This design was run with a modified .lib file in place of the original IHP SG13G2 PDK's. Gate delays, capacitances and power were changed (see the excerpt below), so these are not the results of the original IHP SG13G2. The PDK's .lef, .gds and wire RC files are unchanged.

### src/rtl/lcd_request_scheduler.sv
`default_nettype none
// ============================================================================
//  Module      : lcd_request_scheduler
//  Description : Two-requester (CPU / debug) round-robin front end feeding a
//                small request FIFO, drained by an FSM that paces lcd_start
//                pulses so each LCD redraw completes before the next issue.
//  Revision    : 1.0 - initial release
// ============================================================================
module lcd_request_scheduler #(
  parameter int DEPTH       = 4,
  parameter int HOLDOFF     = 2_100_000,
  parameter int INIT_CYCLES = 600_000
) (
  input  logic                     i_clk,
  input  logic                     i_reset,
  input  logic                     i_cpu_req,
  input  logic [2:0]               i_cpu_opcode,
  input  logic [3:0]               i_cpu_reg,
  input  logic [15:0]              i_cpu_value,
  output logic                     o_cpu_ack,
  input  logic                     i_dbg_req,
  input  logic [2:0]               i_dbg_opcode,
  input  logic [3:0]               i_dbg_reg,
  input  logic [15:0]              i_dbg_value,
  output logic                     o_dbg_ack,
  output logic                     o_lcd_start,
  output logic [2:0]               o_lcd_opcode,
  output logic [3:0]               o_lcd_reg_idx,
  output logic [15:0]              o_lcd_value,
  output logic                     o_busy,
  output logic [$clog2(DEPTH):0]   o_fifo_count
);

  localparam int c_PTR_W   = $clog2(DEPTH);
  localparam int c_CNT_MAX = (HOLDOFF > INIT_CYCLES) ? HOLDOFF : INIT_CYCLES;
  localparam int c_CNT_W   = $clog2(c_CNT_MAX + 1);
  localparam logic [c_CNT_W-1:0] c_INIT_LOAD = c_CNT_W'(INIT_CYCLES - 1);
  localparam logic [c_CNT_W-1:0] c_HOLD_LOAD = c_CNT_W'(HOLDOFF - 1);
  localparam logic [c_PTR_W:0]   c_DEPTH     = (c_PTR_W + 1)'(DEPTH);

  typedef enum logic [1:0] {
    S_WAIT_INIT = 2'd0,
    S_IDLE      = 2'd1,
    S_ISSUE     = 2'd2,
    S_HOLD      = 2'd3
  } state_t;

  // FIFO storage: {opcode[22:20], reg[19:16], value[15:0]}
  logic [22:0]          r_mem [DEPTH];
  logic [c_PTR_W-1:0]   r_wptr;
  logic [c_PTR_W-1:0]   r_rptr;
  logic [c_PTR_W:0]     r_count;
  logic                 r_last_dbg;   // 1: debug was granted last, so CPU wins a tie

  state_t               r_state;
  logic [c_CNT_W-1:0]   r_cnt;
  logic                 r_lcd_start;
  logic [2:0]           r_lcd_opcode;
  logic [3:0]           r_lcd_reg_idx;
  logic [15:0]          r_lcd_value;

  logic                 w_can_enq;
  logic                 w_cpu_win;
  logic                 w_dbg_win;
  logic                 w_enq;
  logic                 w_deq;
  logic [22:0]          w_wdata;

  // Arbitration: a lone requester wins; on a tie, the side not granted last wins
  assign w_can_enq = (r_count != c_DEPTH);
  assign w_cpu_win = i_cpu_req & (~i_dbg_req | r_last_dbg);
  assign w_dbg_win = i_dbg_req & ~w_cpu_win;
  assign w_enq     = w_can_enq & (w_cpu_win | w_dbg_win);
  assign w_deq     = (r_state == S_IDLE) & (r_count != '0);
  assign w_wdata   = w_cpu_win ? {i_cpu_opcode, i_cpu_reg, i_cpu_value}
                               : {i_dbg_opcode, i_dbg_reg, i_dbg_value};

  // Acks are same-cycle and forced low while reset is asserted
  assign o_cpu_ack = w_can_enq & w_cpu_win & ~i_reset;
  assign o_dbg_ack = w_can_enq & w_dbg_win & ~i_reset;

  assign o_busy        = (r_state != S_IDLE) | (r_count != '0);
  assign o_fifo_count  = r_count;
  assign o_lcd_start   = r_lcd_start;
  assign o_lcd_opcode  = r_lcd_opcode;
  assign o_lcd_reg_idx = r_lcd_reg_idx;
  assign o_lcd_value   = r_lcd_value;

  // FIFO payload write; contents need no reset since pointers define validity
  always_ff @(posedge i_clk) begin
    if (w_enq) begin
      r_mem[r_wptr] <= w_wdata;
    end
  end

  // FIFO pointers, occupancy and round-robin history
  always_ff @(posedge i_clk or posedge i_reset) begin
    if (i_reset) begin
      r_wptr     <= '0;
      r_rptr     <= '0;
      r_count    <= '0;
      r_last_dbg <= 1'b1;
    end else begin
      if (w_enq) begin
        r_wptr     <= r_wptr + 1'b1;
        r_last_dbg <= w_dbg_win;
      end
      if (w_deq) begin
        r_rptr <= r_rptr + 1'b1;
      end
      case ({w_enq, w_deq})
        2'b10:   r_count <= r_count + 1'b1;
        2'b01:   r_count <= r_count - 1'b1;
        default: r_count <= r_count;
      endcase
    end
  end

  // Issue pacing FSM: init wait, pop, one-cycle start pulse, redraw hold-off
  always_ff @(posedge i_clk or posedge i_reset) begin
    if (i_reset) begin
      r_state       <= S_WAIT_INIT;
      r_cnt         <= c_INIT_LOAD;
      r_lcd_start   <= 1'b0;
      r_lcd_opcode  <= '0;
      r_lcd_reg_idx <= '0;
      r_lcd_value   <= '0;
    end else begin
      r_lcd_start <= 1'b0;
      case (r_state)
        S_WAIT_INIT: begin
          if (r_cnt == '0) begin
            r_state <= S_IDLE;
          end else begin
            r_cnt <= r_cnt - 1'b1;
          end
        end
        S_IDLE: begin
          if (r_count != '0) begin
            {r_lcd_opcode, r_lcd_reg_idx, r_lcd_value} <= r_mem[r_rptr];
            r_lcd_start <= 1'b1;
            r_state     <= S_ISSUE;
          end
        end
        S_ISSUE: begin
          r_cnt   <= c_HOLD_LOAD;
          r_state <= S_HOLD;
        end
        S_HOLD: begin
          if (r_cnt == '0) begin
            r_state <= S_IDLE;
          end else begin
            r_cnt <= r_cnt - 1'b1;
          end
        end
        default: r_state <= S_WAIT_INIT;
      endcase
    end
  end

endmodule
`default_nettype wire

### config.mk
export PLATFORM = ihp-sg13g2
export DESIGN_NAME = lcd_request_scheduler
export DESIGN_NICKNAME = d
export VERILOG_FILES = /design/src/rtl/lcd_request_scheduler.sv
export SDC_FILE = /design/constraint.sdc
export NUM_CORES = 1
export LEC_CHECK = 0
export BUFFER_PORTS_ARGS = -buffer_cell sg13g2_buf_2
export CAP_MARGIN = 10
export CORE_MARGIN = 18
export CORE_UTILIZATION = 58
export CTS_CLUSTER_SIZE = 8
export DETAILED_ROUTE_END_ITERATION = 6
export LIB_FILES = /design/modified/sg13g2_stdcell_typ_1p20V_25C.lib
export PLACE_DENSITY = 0.85
export SLEW_MARGIN = 20
export SYNTH_ARGS = -nofsm -noshare
export SYNTH_HDL_FRONTEND = slang
export SYNTH_SLANG_ARGS = --single-unit
### constraint.sdc
create_clock -name i_clk -period 1.7 [get_ports i_clk]
set_clock_uncertainty 0.2 [all_clocks]
set_input_delay 0.085 -clock i_clk [delete_from_list [all_inputs] [get_ports i_clk]]
set_output_delay 0.085 -clock i_clk [all_outputs]
set_load 0.01 [all_outputs]
### ihp-sg13g2_excerpts/config.mk
# From ihp-sg13g2/config.mk (excerpt)
# A value set with ?= is a default, which the design's own settings replace.
export DONT_USE_CELLS += \
sg13g2_lgcp_1 \
sg13g2_sighold \
sg13g2_slgcp_1 \
sg13g2_dfrbp_2
export IO_PLACER_V ?= Metal2
export IO_PLACER_H ?= Metal3
export CORE_MARGIN ?= 17.5
export PLACE_DENSITY ?= 0.65
export MIN_ROUTING_LAYER    ?= Metal2
export MAX_ROUTING_LAYER    ?= Metal5
### ihp-sg13g2_excerpts/tech.lef
# From ihp-sg13g2/lef/sg13g2_tech.lef (excerpt)
LAYER Metal2
  TYPE ROUTING ;
  DIRECTION VERTICAL ;
  PITCH 0.48 ;
  WIDTH 0.20 ;
END Metal2
LAYER Metal3
  TYPE ROUTING ;
  DIRECTION HORIZONTAL ;
  PITCH 0.42 ;
  WIDTH 0.20 ;
END Metal3
LAYER Metal4
  TYPE ROUTING ;
  DIRECTION VERTICAL ;
  PITCH 0.48 ;
  WIDTH 0.20 ;
END Metal4
LAYER Metal5
  TYPE ROUTING ;
  DIRECTION HORIZONTAL ;
  PITCH 0.42 ;
  WIDTH 0.20 ;
END Metal5
# From ihp-sg13g2/lef/sg13g2_stdcell.lef (excerpt)
SITE CoreSite
  CLASS CORE ;
  SIZE 0.48 BY 3.78 ;
END CoreSite
### ihp-sg13g2_excerpts/setRC.tcl
# From ihp-sg13g2/setRC.tcl (excerpt)
# kohm/um and pF/um, for estimates until the routed wires are extracted.
set_layer_rc -layer Metal2 -resistance 2.53519E-03 -capacitance 1.69121E-04
set_layer_rc -layer Metal3 -resistance 1.54329E-03 -capacitance 1.82832E-04
set_layer_rc -layer Metal4 -resistance 6.31424E-04 -capacitance 1.66454E-04
set_layer_rc -layer Metal5 -resistance 6.84051E-04 -capacitance 8.57431E-05
set_wire_rc -signal -resistance 2.07259E-03 -capacitance 1.73072E-04
set_wire_rc -clock -resistance 2.48603E-03 -capacitance 1.44812E-04
### ihp-sg13g2_excerpts/modified/cells.lib
/* Modified .lib (not the original IHP SG13G2 values) */
/* Excerpt of the modified library that the flow read. Cells: for some kinds of gate, the type with
   the most total area after synthesis. Some cells of the worst setup path after layout are
   included. Some of that path's arcs have their delay table, with only the index points near the
   path's slews and loads. Of an arc's conditions, only those that set its delay on the path are
   kept. Further tables are examples, with their first few index points only. Everything else is
   left out. */
/* /design/modified/sg13g2_stdcell_typ_1p20V_25C.lib (modified) */
library (sg13g2_stdcell_typ_1p20V_25C) {
  delay_model : table_lookup;
  capacitive_load_unit (1,pf);
  leakage_power_unit : "1pW";
  time_unit : "1ns";
  voltage_unit : "1V";
  input_threshold_pct_fall : 50;
  input_threshold_pct_rise : 50;
  nom_voltage : 1.2;
  output_threshold_pct_fall : 50;
  output_threshold_pct_rise : 50;
  slew_lower_threshold_pct_fall : 20;
  slew_lower_threshold_pct_rise : 20;
  slew_upper_threshold_pct_fall : 80;
  slew_upper_threshold_pct_rise : 80;
  power_lut_template (POWER_7x7ds1) {
    variable_1 : input_transition_time;
    variable_2 : total_output_net_capacitance;
  }
  lu_table_template (TIMING_DELAY_7x7ds1) {
    variable_1 : input_net_transition;
    variable_2 : total_output_net_capacitance;
  }
  power_lut_template (passive_POWER_7x1ds1) {
    variable_1 : input_transition_time;
  }
  cell (sg13g2_a21oi_1) {
    area : 9.072;
    cell_leakage_power : 115.622;
    pin (Y) {
      direction : "output";
      function : "!((A1*A2)+B1)";
      timing () {
        related_pin : "A2";
        timing_sense : negative_unate;
        timing_type : combinational;
        cell_fall (TIMING_DELAY_7x7ds1) {
          index_1 ("0.0966, 0.174");
          index_2 ("0.001, 0.0234, 0.039");
          values ( \
            "0.0623717, 0.151001, 0.206507", \
            "0.0786521, 0.178814, 0.236553" \
          );
        }
      }
    }
    pin (A1) {
      direction : "input";
      capacitance : 0.00301392;
    }
    pin (A2) {
      direction : "input";
      capacitance : 0.00304949;
    }
    pin (B1) {
      direction : "input";
      capacitance : 0.00287829;
    }
  }
  cell (sg13g2_and2_1) {
    area : 9.072;
    cell_leakage_power : 155.499;
    pin (X) {
      direction : "output";
      function : "(A*B)";
      timing () {
        related_pin : "A";
        timing_sense : positive_unate;
        timing_type : combinational;
        cell_rise (TIMING_DELAY_7x7ds1) {
          index_1 ("0.0186, 0.0966, 0.174");
          index_2 ("0.001, 0.0234");
          values ( \
            "0.0444193, 0.0905049", \
            "0.0659864, 0.112724", \
            "0.0801394, 0.127431" \
          );
        }
      }
    }
    pin (A) {
      direction : "input";
      capacitance : 0.00254256;
    }
    pin (B) {
      direction : "input";
      capacitance : 0.00253612;
    }
  }
  cell (sg13g2_buf_1) {
    area : 7.2576;
    pin (X) {
      direction : "output";
      function : "A";
      timing () {
        related_pin : "A";
        timing_sense : positive_unate;
        timing_type : combinational;
        cell_rise (TIMING_DELAY_7x7ds1) {
          index_1 ("0.0186, 0.0966, 0.174");
          index_2 ("0.001, 0.0234, 0.039, 0.0648");
          values ( \
            "0.05318, 0.123387, 0.170013, 0.246976", \
            "0.0887825, 0.159674, 0.206376, 0.283218", \
            "0.111053, 0.182734, 0.229347, 0.306319" \
          );
        }
      }
    }
    pin (A) {
      direction : "input";
      capacitance : 0.00269343;
    }
  }
  cell (sg13g2_buf_2) {
    area : 9.072;
    cell_leakage_power : 174.283;
    pin (X) {
      direction : "output";
      function : "A";
    }
    pin (A) {
      direction : "input";
      capacitance : 0.00311692;
    }
  }
  cell (sg13g2_dfrbpq_1) {
    area : 48.9888;
    cell_leakage_power : 796.405;
    pin (Q) {
      direction : "output";
      function : "IQ";
      timing () {
        related_pin : "CLK";
        timing_sense : non_unate;
        timing_type : rising_edge;
        cell_fall (TIMING_DELAY_7x7ds1) {
          index_1 ("0.0186, 0.0966");
          index_2 ("0.0234, 0.039");
          values ( \
            "0.17775, 0.207171", \
            "0.209825, 0.239363" \
          );
        }
      }
    }
    pin (CLK) {
      direction : "input";
      capacitance : 0.00282507;
      internal_power () {
        rise_power (passive_POWER_7x1ds1) {
          index_1 ("0.0186, 0.0966, 0.174");
          values ( \
            "0.00574434, 0.00554346, 0.00555719" \
          );
        }
      }
    }
    pin (D) {
      direction : "input";
      capacitance : 0.00144801;
    }
    pin (RESET_B) {
      direction : "input";
      capacitance : 0.00518839;
    }
    ff (IQ,IQN) {
      clear : "RESET_B'";
      clocked_on : "CLK";
      next_state : "D";
    }
  }
  cell (sg13g2_inv_1) {
    area : 5.4432;
    cell_leakage_power : 61.1131;
    pin (Y) {
      direction : "output";
      function : "!(A)";
      timing () {
        related_pin : "A";
        timing_sense : negative_unate;
        timing_type : combinational;
        cell_rise (TIMING_DELAY_7x7ds1) {
          index_1 ("0.0186, 0.0966");
          index_2 ("0.001, 0.0234");
          values ( \
            "0.013984, 0.0577299", \
            "0.0270867, 0.0866177" \
          );
        }
      }
    }
    pin (A) {
      direction : "input";
      capacitance : 0.00301082;
    }
  }
  cell (sg13g2_mux4_1) {
    area : 38.1024;
    cell_leakage_power : 664.914;
    pin (X) {
      direction : "output";
      function : "(A0*(!S0*!S1))+(A1*(S0*!S1))+(A2*(!S0*S1))+(A3*(S0*S1))";
      timing () {
        related_pin : "A0";
        timing_sense : positive_unate;
        timing_type : combinational;
        cell_rise (TIMING_DELAY_7x7ds1) {
          index_1 ("0.0186, 0.0966");
          index_2 ("0.001, 0.0234");
          values ( \
            "0.09762, 0.154194", \
            "0.121017, 0.177687" \
          );
        }
      }
      internal_power () {
        related_pin : "S1";
        rise_power (POWER_7x7ds1) {
          index_1 ("0.0186, 0.0966, 0.174");
          index_2 ("0.001, 0.0234");
          values ( \
            "0.00475934, 0.00495083", \
            "0.00494712, 0.00517905", \
            "0.00512116, 0.00529659" \
          );
        }
      }
    }
    pin (A0) {
      direction : "input";
      capacitance : 0.00242069;
    }
    pin (A1) {
      direction : "input";
      capacitance : 0.00240097;
    }
    pin (A2) {
      direction : "input";
      capacitance : 0.00241951;
    }
    pin (A3) {
      direction : "input";
      capacitance : 0.00247324;
    }
    pin (S0) {
      direction : "input";
      capacitance : 0.00717644;
    }
    pin (S1) {
      direction : "input";
      capacitance : 0.0043657;
    }
  }
  cell (sg13g2_nand2_1) {
    area : 7.2576;
    cell_leakage_power : 116.994;
    pin (Y) {
      direction : "output";
      function : "!(A*B)";
    }
    pin (A) {
      direction : "input";
      capacitance : 0.00265506;
    }
    pin (B) {
      direction : "input";
      capacitance : 0.00273987;
    }
  }
  cell (sg13g2_nand3_1) {
    area : 9.072;
    pin (Y) {
      direction : "output";
      function : "!(A*B*C)";
      timing () {
        related_pin : "C";
        timing_sense : negative_unate;
        timing_type : combinational;
        cell_rise (TIMING_DELAY_7x7ds1) {
          index_1 ("0.0186, 0.0966");
          index_2 ("0.001, 0.0234, 0.039");
          values ( \
            "0.0317005, 0.096853, 0.140835", \
            "0.0623711, 0.140988, 0.185885" \
          );
        }
      }
    }
    pin (A) {
      direction : "input";
      capacitance : 0.00264939;
    }
    pin (B) {
      direction : "input";
      capacitance : 0.00276873;
    }
    pin (C) {
      direction : "input";
      capacitance : 0.00274084;
    }
  }
  cell (sg13g2_nor2_1) {
    area : 7.2576;
    cell_leakage_power : 102.825;
    pin (Y) {
      direction : "output";
      function : "!(A+B)";
      timing () {
        related_pin : "B";
        timing_sense : negative_unate;
        timing_type : combinational;
        cell_rise (TIMING_DELAY_7x7ds1) {
          index_1 ("0.0186, 0.0966");
          index_2 ("0.001, 0.0234");
          values ( \
            "0.0294183, 0.139344", \
            "0.0484042, 0.168646" \
          );
        }
      }
    }
    pin (A) {
      direction : "input";
      capacitance : 0.0031319;
    }
    pin (B) {
      direction : "input";
      capacitance : 0.00300663;
    }
  }
  cell (sg13g2_o21ai_1) {
    area : 9.072;
    cell_leakage_power : 122.841;
    pin (Y) {
      direction : "output";
      function : "!((A1+A2)*B1)";
      timing () {
        related_pin : "B1";
        timing_sense : negative_unate;
        timing_type : combinational;
        when : "(!A1 * A2)";
        cell_rise (TIMING_DELAY_7x7ds1) {
          index_1 ("0.0966, 0.174, 0.3294");
          index_2 ("0.001, 0.0234, 0.039");
          values ( \
            "0.0529915, 0.156091, 0.212722", \
            "0.066263, 0.194457, 0.255726", \
            "0.0850725, 0.256071, 0.330648" \
          );
        }
      }
      internal_power () {
        related_pin : "B1";
        rise_power (POWER_7x7ds1) {
          index_1 ("0.0186, 0.0966");
          index_2 ("0.001, 0.0234");
          values ( \
            "0.00146722, 0.00191215", \
            "0.00133435, 0.00170767" \
          );
        }
      }
    }
    pin (A1) {
      direction : "input";
      capacitance : 0.00404586;
    }
    pin (A2) {
      direction : "input";
      capacitance : 0.00400872;
    }
    pin (B1) {
      direction : "input";
      capacitance : 0.00385156;
    }
  }
  cell (sg13g2_or3_1) {
    area : 12.7008;
    cell_leakage_power : 246.284;
    pin (X) {
      direction : "output";
      function : "(A+B+C)";
      timing () {
        related_pin : "A";
        timing_sense : positive_unate;
        timing_type : combinational;
        cell_rise (TIMING_DELAY_7x7ds1) {
          index_1 ("0.0186, 0.0966, 0.174");
          index_2 ("0.001, 0.0234, 0.039");
          values ( \
            "0.0393794, 0.0806402, 0.107303", \
            "0.0643196, 0.105821, 0.13246", \
            "0.0812758, 0.123443, 0.150059" \
          );
        }
      }
    }
    pin (A) {
      direction : "input";
      capacitance : 0.00236075;
    }
    pin (B) {
      direction : "input";
      capacitance : 0.00230014;
    }
    pin (C) {
      direction : "input";
      capacitance : 0.0021868;
    }
  }
  cell (sg13g2_tiehi) {
    area : 7.2576;
    cell_leakage_power : 96.9704;
    pin (L_HI) {
      direction : "output";
      function : "1";
    }
  }
  cell (sg13g2_xnor2_1) {
    area : 14.5152;
    cell_leakage_power : 241.511;
    pin (Y) {
      direction : "output";
      function : "!(A^B)";
      timing () {
        related_pin : "A";
        timing_sense : non_unate;
        timing_type : combinational;
        cell_rise (TIMING_DELAY_7x7ds1) {
          index_1 ("0.0186, 0.0966");
          index_2 ("0.001, 0.0234, 0.039");
          values ( \
            "0.0505884, 0.173366, 0.257003", \
            "0.0762022, 0.203282, 0.287257" \
          );
        }
      }
    }
    pin (A) {
      direction : "input";
      capacitance : 0.0069148;
    }
    pin (B) {
      direction : "input";
      capacitance : 0.00625862;
    }
  }
}
Results with the modified .lib:
* Cells and area after synthesis, for the excerpt's cell types
** Cells by type
- dfrbpq_1 :: number 148, area 7250.3 sq um
- o21ai_1 :: number 108, area 979.8 sq um
- mux4_1 :: number 23, area 876.4 sq um
- nand2_1 :: number 111, area 805.6 sq um
- a21oi_1 :: number 35, area 317.5 sq um
- and2_1 :: number 29, area 263.1 sq um
- buf_2 :: number 27, area 244.9 sq um
- nand3_1 :: number 17, area 154.2 sq um
- buf_1 :: number 19, area 137.9 sq um
- nor2_1 :: number 15, area 108.9 sq um
- xnor2_1 :: number 5, area 72.6 sq um
- or3_1 :: number 4, area 50.8 sq um
- inv_1 :: number 8, area 43.5 sq um
- tiehi :: number 1, area 7.3 sq um
- types not in the excerpt (16) :: number 90, area 1202.9 sq um
- total :: number 640, area 12515.7 sq um

* Cell delays on the worst setup path of the routed design
With extracted wires. A load is pins plus wire; the timer also models wire resistance, so a delay can differ from the table's value at that load.
** Start of the path
- Kind :: reg-to-reg
- Launch clock arrival :: 0.4283 ns
** Arc by arc
- dfrbpq_1 :: arc CLK to Q, transitions rise to fall, input wire delay 0.0000 ns, slew at the input 0.0294 ns, fanout 5, load 0.0258 pF, cell delay 0.1863 ns, output arrival 0.6147 ns
- nor2_1 :: arc B to Y, transitions fall to rise, input wire delay 0.0005 ns, slew at the input 0.0720 ns, fanout 4, load 0.0188 pF, cell delay 0.1356 ns, output arrival 0.7507 ns
- a21oi_1 :: arc A2 to Y, transitions rise to fall, input wire delay 0.0001 ns, slew at the input 0.1433 ns, fanout 3, load 0.0146 pF, cell delay 0.1303 ns, output arrival 0.8811 ns
- buf_4 :: arc A to X, transitions fall to fall, input wire delay 0.0001 ns, slew at the input 0.1039 ns, fanout 8, load 0.0458 pF, cell delay 0.1426 ns, output arrival 1.0238 ns
- nand3_1 :: arc C to Y, transitions fall to rise, input wire delay 0.0011 ns, slew at the input 0.0537 ns, fanout 2, load 0.0102 pF, cell delay 0.0747 ns, output arrival 1.0996 ns
- buf_1 :: arc A to X, transitions rise to rise, input wire delay 0.0001 ns, slew at the input 0.0648 ns, fanout 3, load 0.0230 pF, cell delay 0.1432 ns, output arrival 1.2429 ns
- buf_1 :: arc A to X, transitions rise to rise, input wire delay 0.0006 ns, slew at the input 0.1076 ns, fanout 8, load 0.0558 pF, cell delay 0.2587 ns, output arrival 1.5022 ns
- nand2_1 :: arc B to Y, transitions rise to fall, input wire delay 0.0006 ns, slew at the input 0.2478 ns, fanout 1, load 0.0130 pF, cell delay 0.1579 ns, output arrival 1.6607 ns
- o21ai_1 :: arc B1 to Y, transitions fall to rise, input wire delay 0.0002 ns, slew at the input 0.1125 ns, fanout 1, load 0.0047 pF, cell delay 0.0736 ns, output arrival 1.7345 ns
** End of the path
- Arrival time :: 1.7346 ns
- Required time :: 1.8104 ns
- Path slack :: 0.0758 ns

Results with the modified .lib:
==> reports/metrics.csv <==
metric,value,unit
floorplan.die.height,183,um
vias_per_cell,6.66,
synth_comb_area_leader,simple AND/OR/NAND/NOR gates,
tns,0,ps
synth-simple-area-share,16.0,%
status,"finished, violations left",
fmax,616,MHz
post_synth_num_cell_types,30,
cp.arrival,1730,ps
io_buffers,79,
comb_power_share,22.4,%
seq_area_frac_synth,57.9,%
worstPathMaxFanout,8,
power_frac_seq,41.5,%
final_util,78.6,%
synthXorXnorAreaFrac,0.928,%
slew_headroom,81.1,%
slowest_stage,buf_1,
clock-sinks,148,
wl_per_cell,32.9,um
cpMostUsedCell,buf_1,
finalPower,8.85,mW
p_sw,3.22,mW
syn_avg_cell_area,19.6,um2
rows,38,
taps,0,
slew_violations,0,
fin_area,16500,um2
whs,54.2,ps
final_net_count,994,
critPathKind,reg2reg,
clkPwrFrac,36.1,%
wl_metal2,16.9,mm
grt_start_max_net_pins,17,
drt_pass1_iterations,4,
cp_cell_sequence,"nor2_1, a21oi_1, buf_4, nand3_1, buf_1, buf_1, nand2_1, o21ai_1",
antenna_left,0,
critical-path-top-delay-family,buffers and inverters,
wl_metal3,11.6,mm
clk_path_buf_depth,3,
critical_path.startpoint_type,register,
timing.final.crit_share,95.5,%
synth_cells,640,
drtIter0Drc,471,
cts_tree,built,
synth_compound_area_share,10.5,%
tightest_slew,474,ps
htreeDepth,5,
placed_area,14100,um2
cap_violations,0,
drv_fanout,1,
grt_pass1_vias,6217,
sw_frac_of_total,36.4,%
drc_errors,0,
failed_checks,max-fanout violations,
cts_root_buffer,buf_8,
clkSlewWorstSetupHoldPaths,40,ps
end_kind,register,
hpwl,17.9,mm
p_int,5.63,mW
setup_ws,75.8,ps
slowest_delay,260,ps
period_minus_slack,1620,ps
grt.overflow.total,0,
synthMuxAreaShare,11.1,%
die_area,33500,um2
clkLatencyLatePin,430,ps
grt_first_pass_wirelength,47.6,mm
hold_class,reg2reg,
place_congestion,0.522,
synth-seq-cells,148,
place_ws,44.7,ps
p_per_area,535,nW/um2
metal4RoutedLength,2.81,mm
dp.cells,838,
die_w,183,um
grt_usage,12.6,%
drive_gt1_share,15.6,%
cts_buffers,49,
core,21000,um2
setup_viol,0,
instances_no_fill,954,
ioPinCount,80,
synth_area,12500,um2
peakVddDrop,5.08,mV
leakagePower,634,nW
start_util,59.5,%
wirelength,31.3,mm
rsz0062_at_grt,no,
synth_warnings,1,
required,1810,ps
dr_total_vias,6349,
path_buf_inv,3,
hold_violations,0,
area_growth,32.0,%
antenna_found_initial,0,
antenna_cells,0,
==> logic make-up after synthesis <==
family,count (synthesis)
muxes,51
buffers and inverters,55
other,1
DFF,148
xor gates and xnor gates,8
and+or+nand+nor,233
AOI/OAI and AO/OA,144
==> cell type report <==
class / count / area, um2
fill: 720 / 4500
tie: 92 / 668
multi-input combinational: 436 / 4810
timing repair buffer: 209 / 2180
clock buffer: 49 / 1500
clock inverter: 12 / 65.3
inverter: 8 / 43.5
sequential: 148 / 7250
==> registers in the layout, summed over array words and instances, names as in the netlist <==
register       cells
r_cnt             22
o_lcd_start        1
r_state            2
o_lcd_value       16
o_lcd_opcode       3
o_lcd_reg_idx      4
r_wptr             2
r_mem             92
r_rptr             2
r_last_dbg         1
o_fifo_count       3
==> layer usage <==
layer	track usage (%)	up-vias	share of wire, %
Metal5	0	-	0
Metal4	1.51	0	9.0
Metal3	16.5	366	37
Metal2	35.0	3072	54
Metal1	-	2911	-
==> final timing paths <==
path | startpoint | endpoint | cells after the start | slack [ps]
min in group asynchronous | i_reset | r_last_dbg | 3 | 160
min reg2reg | o_lcd_value[9] | o_lcd_value[9] | 1 | 50
max | o_fifo_count[1] | r_mem[2][3] | 8 | 80
max reg2reg | o_fifo_count[1] | r_mem[2][3] | 8 | 80
min | o_lcd_value[9] | o_lcd_value[9] | 1 | 50
max in group asynchronous | i_reset | o_lcd_value[10] | 5 | 580
==> cell usage after synthesis <==
cell type | instances | area share (%)
xor2_1 | 3 | 0.35
nand3_1 | 17 | 1.2
buf_2 | 27 | 2.0
a21o_1 | 1 | 0.10
nand2b_1 | 9 | 0.65
or2_1 | 2 | 0.14
mux2_1 | 28 | 4.1
nor4_1 | 3 | 0.26
a21oi_1 | 35 | 2.5
nor3_1 | 10 | 0.72
mux4_1 | 23 | 7.0
or4_1 | 2 | 0.23
o21ai_1 | 108 | 7.8
inv_1 | 8 | 0.35
nand4_1 | 8 | 0.70
nor3_2 | 1 | 0.13
nand3b_1 | 6 | 0.61
nor2_1 | 15 | 0.87
and3_1 | 6 | 0.61
or3_2 | 1 | 0.12
and4_1 | 2 | 0.23
nor2b_1 | 7 | 0.51
buf_8 | 1 | 0.19
tiehi | 1 | 0.058
or3_1 | 4 | 0.41
buf_1 | 19 | 1.1
nand2_1 | 111 | 6.4
xnor2_1 | 5 | 0.58
dfrbpq_1 | 148 | 58
and2_1 | 29 | 2.1
==> power by group through the flow <==
stage | sequential [mW] | combinational [mW] | clock [mW]
after detailed placement | 3.59 | 1.65 | 0
after global placement | 3.54 | 1.53 | 0
after global routing | 3.74 | 2.18 | 3.35
final | 3.67 | 1.98 | 3.20
after floorplan | 3.46 | 1.16 | 0
after CTS | 3.61 | 1.82 | 3.13
==> cell usage in the layout, fill, tap and decap left out <==
master / n
nand4_1: 8
xor2_1: 3
or3_1: 4
a21oi_1: 35
a21o_1: 1
nand2_1: 110
nor2b_1: 7
nand3_1: 17
mux2_1: 28
dfrbpq_1: 148
and3_1: 6
buf_8: 33
or3_2: 1
or4_1: 2
and4_1: 2
nand3b_1: 6
tiehi: 92
nand2b_1: 9
dlygate4sd3_1: 51
buf_1: 61
buf_16: 16
nor3_1: 10
and2_1: 29
nor2_1: 15
xnor2_1: 5
mux4_1: 23
buf_4: 5
o21ai_1: 108
buf_2: 92
nand2_2: 1
nor3_2: 1
nor4_1: 3
or2_1: 2
inv_1: 20
==> repair_timing <==
item | in CTS | in global routing
endpoints found under the setup margin | 4 | 47
pin swaps | 0 | 3
setup buffers | 0 | 4
hold buffers | 51 | 2
gates cloned | 0 | 0
endpoints found under the hold margin | 105 | 8
gates resized for setup | 2 | 10
Power figures use the tool's default switching activity.
